[config.mk]
export PLATFORM = asap7
export DESIGN_NAME = counter_ctrl
export DESIGN_NICKNAME = d
export VERILOG_FILES = /design/src/rtl/counter_ctrl.sv
export SDC_FILE = /design/constraint.sdc
export NUM_CORES = 1
export LEC_CHECK = 0
export BUFFER_PORTS_ARGS = -buffer_cell BUFx2_ASAP7_75t_R
export CAP_MARGIN = 25
export CORE_UTILIZATION = 58
export CORNER = BC
export DETAILED_ROUTE_END_ITERATION = 8
export GPL_ROUTABILITY_DRIVEN = 0
export GPL_TIMING_DRIVEN = 1
export PLACE_DENSITY = 0.89
export SLEW_MARGIN = 20
export SYNTH_ARGS = -nofsm -noshare
export SYNTH_HDL_FRONTEND = slang
export SYNTH_SLANG_ARGS = --single-unit
[constraint.sdc]
# times in ps, capacitances in fF
create_clock -name iCLK_50 -period 285 [get_ports iCLK_50]
set_clock_uncertainty 10 [all_clocks]
set_input_delay 57 -clock iCLK_50 [delete_from_list [all_inputs] [get_ports iCLK_50]]
set_output_delay 57 -clock iCLK_50 [all_outputs]
set_load 1 [all_outputs]
[src/rtl/counter_ctrl.sv]
// counter_ctrl: switch/button sequencer producing mode, direction and tick strobes for the LED counter.
// Define COUNTER_CTRL_DEBOUNCE_EN to build the button debounce filter; otherwise btnD follows btnS.
module counter_ctrl #(
  parameter int cN  = 24,
  parameter int cDB = 16
) (
  input  logic       iCLK_50,
  input  logic       iRST,
  input  logic [3:0] iSW,
  input  logic       iBTN,
  output logic       oTick,
  output logic [1:0] oMode,
  output logic       oDir,
  output logic [1:0] oState
);
  typedef enum logic [1:0] {IDLE = 2'b00, RUN = 2'b01, HALT = 2'b10} tState;
  tState state;
  logic [3:0] swMeta, swS;
  logic btnMeta, btnS, btnD, btnDPrev;
  logic [cN-1:0] presc;
  logic [1:0] modeDec;
  logic prescClr, stepEdge;
  always_comb begin
    modeDec  = swS[3] ? 2'b11 : swS[2] ? 2'b10 : swS[1] ? 2'b01 : 2'b00;
    prescClr = (state != RUN) || (modeDec != oMode);
    stepEdge = btnD & ~btnDPrev;
  end
  assign oState = state;
  always_ff @(posedge iCLK_50) begin
    if (iRST) begin
      swMeta  <= '0;
      swS     <= '0;
      btnMeta <= 1'b0;
      btnS    <= 1'b0;
    end else begin
      swMeta  <= iSW;
      swS     <= swMeta;
      btnMeta <= iBTN;
      btnS    <= btnMeta;
    end
  end
  // Step only fires when staying in IDLE, so a simultaneous IDLE->RUN entry drops it.
  always_ff @(posedge iCLK_50) begin
    if (iRST) begin
      state    <= IDLE;
      oMode    <= 2'b00;
      oDir     <= 1'b1;
      oTick    <= 1'b0;
      presc    <= '0;
      btnDPrev <= 1'b0;
    end else begin
      state    <= !swS[0] ? IDLE : (modeDec == 2'b00) ? HALT : RUN;
      oMode    <= modeDec;
      oDir     <= (modeDec == 2'b00) ? oDir : (modeDec != 2'b10);
      presc    <= prescClr ? '0 : presc + 1'b1;
      btnDPrev <= btnD;
      oTick    <= (!prescClr && presc == '1) ||
                  (state == IDLE && !swS[0] && oMode != 2'b00 && stepEdge);
    end
  end
`ifdef COUNTER_CTRL_DEBOUNCE_EN
  logic [cDB-1:0] dbCnt;
  always_ff @(posedge iCLK_50) begin
    if (iRST) begin
      dbCnt <= '0;
      btnD  <= 1'b0;
    end else if (btnS == btnD) begin
      dbCnt <= '0;
    end else if (dbCnt == '1) begin
      btnD  <= btnS;
      dbCnt <= '0;
    end else begin
      dbCnt <= dbCnt + 1'b1;
    end
  end
`else
  assign btnD = btnS;
`endif
endmodule

Yosys cells after proc, flatten, opt, wreduce, memory -nomap -nowiden:

Cells that the tools add are included.

* memories kept: 0
* bits in latches: 0
* input port bits: 7
* flip-flop bits (word level): 41
* memory bits (read-only): 0
* memory bits (writable): 0

* equality and inequality tests: 4
* order comparisons: 0
* mux-type cells: 4
* shifts and indexed selects: 0
* bitwise operators: 3
* multiply operators: 0
* divide/modulo/power cells: 0
* $add $sub $neg: 1
* reduce and logical (&&, ||, !) cells: 13

Operators by type and width (number)
* $add 24x1->24 const B: 1
* $eq 24x24->1 const B: 1
* $mux 2: 3
* $logic_and 1x1->1: 4
* $logic_not 2->1: 2
* $reduce_or 2->1: 2
* $logic_not 1->1: 2
* $logic_or 1x1->1: 2
* $ne 2x1->1 const B: 1
* $ne 2x2->1: 1
* $ne 2x2->1 const B: 1
* $not 1->1: 2
* $reduce_bool 2->1: 1
* $and 1x1->1: 1
* $mux 1: 1

Logic depth before layout (Yosys ltp):

Gate-level depths: netlist of the first run.

* depth after elaboration: 8
* gate-level depth with buffers: 6
* mapped depth without buffers: 5

Worst setup path after synthesis of the first run:

Ideal clock, no wire load.

* path type: register to register
* start point: reg presc[0]
* end point: reg presc[22]
* arrival time: 203.2 ps
* path buffers: 1
* required time: 260.1 ps
* setup time: 14.9 ps
* period minus slack after synthesis: 228.1 ps
* cell stages (with the launch flop): 7
* slack: 56.9 ps
* cell sequence: DFFHQNx1 -> OR4x1 -> BUFx6f -> OR4x2 -> OR4x1 -> XOR2x2 -> AND2x4

* word-level cells in the longest chain between the ends: 1

RTL lines
* from (decl): RTL line 20 `logic [cN-1:0] presc;`
* from (signal assigned): RTL line 55 `presc <= prescClr ? '0 : presc + 1'b1;`
* $add 24x1->24: RTL line 55

No other way between the ends.
A chain may end at the register's enable or synchronous reset.

Worst setup path in the final report of the first run:

Same ends and word-level chain as after synthesis.

==> results.sh, run 1 <==
export IMPL_first_global_vias=1242
export IMPL_vias=1264
export IMPL_leakage_nw=15.4
export IMPL_clock_latency_ps=40
export IMPL_dp_hpwl_um=214
export IMPL_cp_arrival_ps=264
export IMPL_critical_path_class="reg -> reg"
export IMPL_finish_utilization_pct=68.9
export IMPL_placed_cells=209
export IMPL_cts_resized=0
export IMPL_port_buffers=12
export IMPL_nets=179
export IMPL_cts_htree_levels=2
export IMPL_dominantRegCellSynth="DFFHQNx1"
export IMPL_vdd_drop_max_uv=3940
export IMPL_fp_coreArea_um2=36.9
export IMPL_final_common_cell="DFFHQNx1"
export IMPL_drv_slew=0
export IMPL_hp_class="in -> reg"
export IMPL_die_h_um=8.27
export IMPL_die_x_um=8.27
export IMPL_crit_fanout=8
export IMPL_m3_length_um=140
export IMPL_ant_nets=0
export IMPL_fmax_mhz=4150
export IMPL_synth_net_count=163
export IMPL_synth_cell_type_count=23
export IMPL_grt_overflow=0
export IMPL_num_rows=22
export IMPL_layout_drive_gt1_share_pct=31.2
export IMPL_syn_mean_instance_area_um2=0.146
export IMPL_slowest_delay_ps=52
export IMPL_cpMostUsedCell="OR4x1"
export IMPL_grt_pass1_wl_um=509
export IMPL_cts_made_buffers=5
export IMPL_grt_max_degree=25
export IMPL_mappedNetlistArea_um2=22.8
export IMPL_path_cells="OR4x1 -> OR4x2 -> OR4x1 -> XOR2x2 -> AND2x4"
export IMPL_drt_iter0_markers=32
export IMPL_drt_pre_antenna_iters=2
export IMPL_clockBufferDepth=2
export IMPL_post_cts_setup_buffers=0
export IMPL_synth_warning_count=1
export IMPL_pre_cts_ws_ps=43.2
export IMPL_reg2reg_depth=5
export IMPL_p_per_area_nw_per_um2=13600
export IMPL_via_per_inst=5.82
export IMPL_setup_tns_ps=0
export IMPL_finalSetupViolations=0
export IMPL_antenna_cells=0
export IMPL_crit_slowest_cell="DFFHQNx1"
export IMPL_rrSetupSlack_ps=44
export IMPL_cts_tree="built"
export IMPL_startpoint_type="flop"
export IMPL_run_status="completed"
export IMPL_finalWirelength_um=285
export IMPL_async_reset_ff_share_pct=0
export IMPL_clock_sinks=41
export IMPL_fin_ws_ps=43.8
export IMPL_drt_m2_wl_um=118
export IMPL_hold_violations=0
export IMPL_syn_inst=156
export IMPL_cp_required_ps=308
export IMPL_root_buffer="BUFx2"
export IMPL_syn2layout_area_growth_pct=11.2
export IMPL_drc=0
export IMPL_fin_crit_sh_pct=84.6
export IMPL_instances_no_fill=217
export IMPL_clk_pin_slew_ps=30
export IMPL_groute_usage_overall_pct=5.86
export IMPL_dr_wl_m4_um=18
export IMPL_hold_buffers=0
export IMPL_worstSetupEndpointType="flop"
export IMPL_io_pins=13
export IMPL_hold_path_depth=2
export IMPL_die_area_um2=68.5
export IMPL_start_util_pct=61.9
export IMPL_min_period_ps=241
export IMPL_maxCapViolations=0
export IMPL_wl_per_cell_um=1.31
export IMPL_layout_common_cells="DFFHQNx1 (41), AND3x1 (18), BUFx2 (17)"
export IMPL_grt_setup_unrepaired="no"
export IMPL_worstMarginPinSlew_ps=45.3
export IMPL_synth_seq_cells=41
export IMPL_p_total_mw=0.346
export IMPL_yosysSeqAreaShare_pct=52.4
export IMPL_maxSlewHeadroom_pct=85.9
-- path summary, 6_finish.rpt --
| kind | from | end |
|---|---|---|
| worst max-delay path | presc[0] | presc[22] |
| worst min-delay path | iSW[0] | swMeta[0] |
| worst max register to register | presc[0] | presc[22] |
| worst min register to register | swMeta[3] | swS[3] |
-- cell families after synthesis --
| group | Yosys count | share of synthesized area [%] |
|---|---|---|
| AOI/OAI and AO/OA | 10 | 4.79 |
| xor gates and xnor gates | 8 | 5.62 |
| and+or+nand+nor | 83 | 33.7 |
| buffers and inverters | 14 | 3.51 |
| DFF | 41 | 52.4 |
-- worst max-delay path, delay by kind of cell (launching register included) --
kind	cells	cell delay [ps]
flip-flops	1	52
XOR/XNOR	1	29
AND/OR/NAND/NOR	4	142
-- cell usage after synthesis (all sizes together) (2+ instances only) --
cell type / number / share of area (%)
OAI21: 6 / 3.1
OR3: 11 / 4.8
AO21: 2 / 0.77
XNOR2: 2 / 1.4
XOR2: 6 / 4.2
DFFHQN: 41 / 52
OR4: 11 / 5.0
INV: 10 / 1.9
NOR2: 9 / 3.4
NAND2: 13 / 5.0
OR2: 6 / 2.4
AND3: 19 / 7.3
BUF: 4 / 1.6
AND2: 13 / 5.2
-- power breakdown --
group          leakage, nW  total (mW)  switching (mW)  internal (mW)
Clock                0.413       0.109          0.0778         0.0315
Combinational         8.27      0.0159         0.00752        0.00835
Sequential            6.69       0.221         0.00206          0.219
Total                 15.4       0.346          0.0873          0.259
-- final cells by class --
class | instances | area, µm²
Fill cell | 170 | 11.5
Inverter | 10 | 0.437
Tap cell | 44 | 1.28
Sequential cell | 41 | 12.0
Timing Repair Buffer | 13 | 1.02
Clock buffer | 5 | 0.365
Clock inverter | 3 | 0.262
Multi-Input combinational cell | 101 | 10.1
-- metal layers --
layer  track usage, %  share of wire, %
M7                  0                 0
M4               3.07               6.3
M5               2.06               2.8
M6                  0                 0
M2               12.4                41
M3               11.3                49
-- per-stage QoR --
step	hold WS, ps	cell area (µm²)
3_5_place_dp	23.1	24.8
2_1_floorplan	22.8	22.8
5_1_grt	12.6	25.4
3_3_place_gp	22.9	24.8
4_1_cts	14.4	25.4
6_report	15.0	25.4
-- registers in the layout, indices dropped and copies added (netlist names) --
name and flops:
swS 4, swMeta 4, presc 24, oTick 1
btnMeta 1, oMode 2, btnDPrev 1, btnD 1
oState 2, oDir 1
No activity file was read; power rests on OpenSTA's default activity.
==> inputs of run 2 (changes only) <==
--- a/config.mk
+++ b/config.mk
@@ -7,12 +7,12 @@
 export LEC_CHECK = 0
 export BUFFER_PORTS_ARGS = -buffer_cell BUFx2_ASAP7_75t_R
 export CAP_MARGIN = 25
-export CORE_UTILIZATION = 58
+export CORE_UTILIZATION = 53
 export CORNER = BC
 export DETAILED_ROUTE_END_ITERATION = 8
 export GPL_ROUTABILITY_DRIVEN = 0
 export GPL_TIMING_DRIVEN = 1
-export PLACE_DENSITY = 0.89
+export PLACE_DENSITY = 0.86
 export SLEW_MARGIN = 20
 export SYNTH_ARGS = -nofsm -noshare
 export SYNTH_HDL_FRONTEND = slang
==> constraint.sdc (replaced) <==
# times in ps, capacitances in fF
create_clock -name iCLK_50 -period 220 [get_ports iCLK_50]
set_clock_uncertainty 10 [all_clocks]
set_input_delay 44 -clock iCLK_50 [delete_from_list [all_inputs] [get_ports iCLK_50]]
set_output_delay 44 -clock iCLK_50 [all_outputs]
set_load 1 [all_outputs]
==> results.sh, run 2 (synthesis results as in run 1) <==
export IMPL_fmax_mhz=4710
export IMPL_clk_pin_slew_ps=30
export IMPL_stdcell_area_um2=27.6
export IMPL_grt_setup_unrepaired="no"
export IMPL_hp_class="in -> reg"
export IMPL_nets=199
export IMPL_maxCapViolations=0
export IMPL_fin_crit_sh_pct=96.5
export IMPL_min_period_ps=212
export IMPL_clockBufferDepth=2
export IMPL_pre_cts_ws_ps=7.97
export IMPL_vdd_drop_max_uv=5220
export IMPL_root_buffer="BUFx2"
export IMPL_hold_path_depth=2
export IMPL_cts_htree_levels=2
export IMPL_first_global_vias=1390
export IMPL_maxSlewHeadroom_pct=88.3
export IMPL_syn2layout_area_growth_pct=20.7
export IMPL_drt_pre_antenna_iters=2
export IMPL_fp_coreArea_um2=42.3
export IMPL_p_per_area_nw_per_um2=18400
export IMPL_n_fill_cell=194
export IMPL_drv_slew=0
export IMPL_via_per_inst=5.80
export IMPL_finalWirelength_um=343
export IMPL_clock_latency_ps=41
export IMPL_dp_hpwl_um=258
export IMPL_r2r_end="presc[22]"
export IMPL_holdPathEnd="swMeta[0]"
export IMPL_cp_required_ps=243
export IMPL_largest_register="presc"
export IMPL_wl_per_cell_um=1.42
export IMPL_final_common_cell="DFFHQNx1"
export IMPL_layout_drive_gt1_share_pct=38.3
export IMPL_finalSetupViolations=0
export IMPL_die_x_um=8.56
export IMPL_setup_tns_ps=0
export IMPL_top_layer="M5"
export IMPL_grt_pass1_wl_um=575
export IMPL_critPathLaunch="presc[15]"
export IMPL_io_pins=13
export IMPL_vias=1398
export IMPL_reg2reg_depth=5
export IMPL_m3_length_um=196
export IMPL_largest_reg_flops=24
export IMPL_drt_iter0_markers=21
export IMPL_drc=0
export IMPL_dr_wl_m4_um=20
export IMPL_r2r_start="presc[15]"
export IMPL_groute_usage_overall_pct=5.98
export IMPL_die_area_um2=73.3
export IMPL_cts_resized=0
export IMPL_cp_arrival_ps=236
export IMPL_fin_ws_ps=7.64
export IMPL_port_buffers=12
export IMPL_hold_violations=0
export IMPL_p_total_mw=0.508
export IMPL_place_area_um2=26.3
export IMPL_start_util_pct=53.9
export IMPL_top_regs="presc: 24 flops, swMeta: 4 flops, swS: 4 flops"
export IMPL_run_status="completed"
export IMPL_finish_utilization_pct=65.1
export IMPL_num_rows=24
export IMPL_drt_m2_wl_um=118
export IMPL_rrSetupSlack_ps=8
export IMPL_ant_nets=0
export IMPL_grt_max_degree=21
export IMPL_cts_tree="built"
export IMPL_layout_common_cells="DFFHQNx1 (41), BUFx2 (21), AND3x1 (18)"
export IMPL_post_cts_setup_buffers=0
export IMPL_startpoint_type="flop"
export IMPL_hold_buffers=0
export IMPL_leakage_nw=18.4
export IMPL_cts_made_buffers=5
export IMPL_worstMarginPinSlew_ps=37.3
export IMPL_min_from="iSW[0]"
export IMPL_critical_path_class="reg -> reg"
export IMPL_grt_overflow=0
export IMPL_antenna_cells=0
export IMPL_crit_fanout=6
export IMPL_die_h_um=8.56
export IMPL_clock_sinks=41
export IMPL_worstSetupEndpointType="flop"
run 2: final cells by class:
| type | instances | area (µm²) | share of cell area, % |
|---|---|---|---|
| flip-flops and latches | 41 | 12.0 | 43.4 |
| multi-input cells | 101 | 10.1 | 36.6 |
| repair buffers | 33 | 2.71 | 9.84 |
| well taps | 48 | 1.40 | 5.08 |
| clock buffers | 6 | 0.802 | 2.91 |
| inverters | 10 | 0.437 | 1.59 |
| clock inverters | 2 | 0.175 | 0.635 |
run 2: worst max-delay path by stage:
stage	endpoint	slack, ps	cells past startpoint
2_1_floorplan	presc[22]	-8	6
3_3_place_gp	presc[22]	10	5
3_5_place_dp	presc[22]	8	5
4_1_cts	presc[22]	8	5
5_1_grt	presc[22]	4	5
6_report	presc[22]	8	5
run 2: through the flow:
step,hold WS (ps),cells
CTS,1.64,237
floorplan,22.8,156
global placement,23.0,229
global route,0.250,241
detailed placement,23.3,229
finish,2.05,241
run 2: power breakdown:
group | switching (mW) | leakage [nW] | internal (mW) | total (mW)
registers | 0.00265 | 6.69 | 0.284 | 0.286
logic | 0.0104 | 10.9 | 0.0125 | 0.0229
clock network | 0.101 | 0.805 | 0.0981 | 0.199
run 2: worst max-delay path, stage by stage, from the launching register on:
cell and delay, ps:
DFFHQNx1 42, OR5x1 34, OR4x2 39, OR4x1 38, XOR2x2 29, AND2x4 13
run 2: routing by layer:
| metal | vias to the layer above | GRT usage [%] |
|---|---|---|
| M1 | 590 | - |
| M2 | 741 | 10.4 |
| M3 | 51 | 14.0 |
| M4 | 16 | 2.69 |
| M5 | 0 | 1.61 |
| M6 | 0 | 0 |
| M7 | - | 0 |
==> inputs of run 3 (changes only) <==
--- a/config.mk
+++ b/config.mk
@@ -5,14 +5,15 @@
 export SDC_FILE = /design/constraint.sdc
 export NUM_CORES = 1
 export LEC_CHECK = 0
+export ABC_AREA = 1
 export BUFFER_PORTS_ARGS = -buffer_cell BUFx2_ASAP7_75t_R
 export CAP_MARGIN = 25
-export CORE_UTILIZATION = 53
+export CORE_UTILIZATION = 54
 export CORNER = BC
 export DETAILED_ROUTE_END_ITERATION = 8
 export GPL_ROUTABILITY_DRIVEN = 0
 export GPL_TIMING_DRIVEN = 1
-export PLACE_DENSITY = 0.86
+export PLACE_DENSITY = 0.87
 export SLEW_MARGIN = 20
 export SYNTH_ARGS = -nofsm -noshare
 export SYNTH_HDL_FRONTEND = slang
==> results.sh, run 3 <==
export IMPL_grt_overflow=0
export IMPL_startpoint_type="flop"
export IMPL_cts_htree_levels=2
export IMPL_n_fill_cell=264
export IMPL_synth_net_count=228
export IMPL_synth_compound_area_share_pct=10.8
export IMPL_syn2layout_area_growth_pct=10.6
export IMPL_globalRoutem2Util_pct=11.9
export IMPL_die_area_um2=87.5
export IMPL_fin_ws_ps=24.3
export IMPL_nets=251
export IMPL_synth_cell_type_count=24
export IMPL_fin_crit_sh_pct=89.0
export IMPL_grtUsagem3_pct=12.2
export IMPL_critical_path_class="reg -> reg"
export IMPL_synth_seq_cells=41
export IMPL_setup_tns_ps=0
export IMPL_layout_common_cells="NOR2x1 (46), DFFHQNx1 (41), INVx1 (26)"
export IMPL_io_pins=13
export IMPL_syn_mean_instance_area_um2=0.132
export IMPL_top_regs="presc: 24 flops, swMeta: 4 flops, swS: 4 flops"
export IMPL_synth_most_common_cell="NOR2x1"
export IMPL_die_h_um=9.35
export IMPL_cp_arrival_ps=216
export IMPL_vdd_drop_max_uv=4000
export IMPL_maxCapViolations=0
export IMPL_antenna_cells=0
export IMPL_p_per_area_nw_per_um2=14000
export IMPL_synth_simple_gate_area_share_pct=39.3
export IMPL_synth_top_area_share_pct=41.0
export IMPL_yosys_top_cells_area="DFFHQNx1 (41%), NOR2x1 (14%), NAND2x1 (7.5%)"
export IMPL_synth_comb_area_leader="simple AND/OR/NAND/NOR gates"
export IMPL_multi_input_area_um2=15.6
export IMPL_root_buffer="BUFx2"
export IMPL_clockBufferDepth=2
export IMPL_vias=1657
export IMPL_run_status="completed"
export IMPL_netlist_top_cell_by_area="DFFHQNx1"
export IMPL_synth_xor_area_share_pct=3.30
export IMPL_clock_sinks=41
export IMPL_yosysSeqAreaShare_pct=41.0
export IMPL_dominantRegCellSynth="DFFHQNx1"
export IMPL_groute_usage_overall_pct=5.87
export IMPL_layout_drive_gt1_share_pct=26.9
export IMPL_leakage_nw=18.0
export IMPL_drv_slew=0
export IMPL_synth_commonest_cells="NOR2x1 (46), DFFHQNx1 (41), INVx1 (26)"
export IMPL_use_m4_pct=2.34
export IMPL_port_buffers=12
export IMPL_grt_busiest_layer="M3"
export IMPL_clock_latency_ps=41
export IMPL_grt_pass1_wl_um=661
export IMPL_worstSetupEndpointType="flop"
export IMPL_hold_violations=0
export IMPL_num_rows=26
export IMPL_min_period_ps=196
export IMPL_cts_tree="built"
export IMPL_synthAdderAreaFrac_pct=0
export IMPL_syn_inst=221
export IMPL_async_reset_ff_share_pct=0
export IMPL_fmax_mhz=5110
export IMPL_start_util_pct=57.0
export IMPL_post_cts_setup_buffers=0
export IMPL_first_global_vias=1662
export IMPL_die_x_um=9.35
export IMPL_worstMarginPinSlew_ps=74.4
export IMPL_final_common_cell="NOR2x1"
export IMPL_cp_required_ps=240
export IMPL_grt_max_degree=15
export IMPL_pre_cts_ws_ps=27.3
export IMPL_dp_hpwl_um=294
export IMPL_finalSetupViolations=0
export IMPL_finalWirelength_um=371
export IMPL_hp_class="in -> reg"
export IMPL_grt_setup_unrepaired="no"
export IMPL_mappedNetlistArea_um2=29.2
export IMPL_ant_nets=0
export IMPL_largest_register="presc"
export IMPL_via_per_inst=5.58
export IMPL_crit_fanout=9
export IMPL_clk_pin_slew_ps=31
export IMPL_largest_reg_flops=24
export IMPL_synth_warning_count=1
export IMPL_wl_per_cell_um=1.25
export IMPL_drt_iter0_markers=15
export IMPL_drc=0
export IMPL_ff_latch_area_um2=12.0
export IMPL_fp_coreArea_um2=51.2
export IMPL_cts_made_buffers=5
export IMPL_drt_pre_antenna_iters=2
export IMPL_maxSlewHeadroom_pct=76.7
==> run 3: power breakdown <==
group / switching [mW] / total [mW] / leakage, nW / internal [mW]
clock network: 0.102 / 0.143 / 0.413 / 0.0409
registers: 0.00319 / 0.287 / 6.69 / 0.284
logic: 0.0118 / 0.0233 / 10.9 / 0.0115
total: 0.117 / 0.453 / 18.0 / 0.336
==> run 3: path summary, 6_finish.rpt <==
kind | from | end | slack [ps] | cells past startpoint
setup reg to reg | presc[0] | presc[9] | 24 | 6
setup / recovery | presc[0] | presc[9] | 24 | 6
hold reg to reg | swMeta[2] | swS[2] | 24 | 1
hold / removal | iRST | oTick | 9 | 2
==> run 3: per-stage QoR <==
step / cells / hold WS, ps / total power [mW] / utilization [%] / cell area [µm²]
after floorplan: 221 / 22.7 / 0.315 / - / 29.2
after global placement: 284 / 22.9 / 0.319 / 61.1 / 31.3
after CTS: 292 / 1.38 / 0.454 / 62.4 / 31.9
final: 297 / 9.09 / 0.453 / 63.1 / 32.3
after global routing: 297 / 8.81 / 0.464 / 63.1 / 32.3
after detailed placement: 284 / 23.3 / 0.319 / 61.1 / 31.3
==> run 3: kinds of logic after synthesis <==
family                 Yosys count
AND/OR/NAND/NOR                116
flip-flops                      41
buffers and inverters           30
AO/OA/AOI/OAI                   28
XOR/XNOR                         6
==> run 3: timing repair <==
item,4_1_cts,5_1_grt
gates resized for setup,0,0
hold buffers,0,5
endpoints found under the hold margin,0,5
==> run 3: layout make-up <==
cell class / count / share of cell area [%]
flip-flops and latches: 41 / 37.0
multi-input cells: 150 / 48.2
inverters: 27 / 3.70
well taps: 52 / 4.70
repair buffers: 19 / 4.38
clock buffers: 5 / 1.13
clock inverters: 3 / 0.813
==> run 3: critical path, stage by stage, from the launching register on <==
cell and delay [ps]:
DFFHQNx1 50, NOR2x2 19, NAND2x2 19, NOR2x2 25, NAND2x1 25, XNOR2x2 29, NOR2x1 7
==> run 3: metal layers <==
metal | part of all wire [%] | wire (µm)
M2 | 39 | 144
M3 | 52 | 193
M4 | 5.1 | 19
M5 | 3.5 | 13
M6 | 0 | 0
M7 | 0 | 0
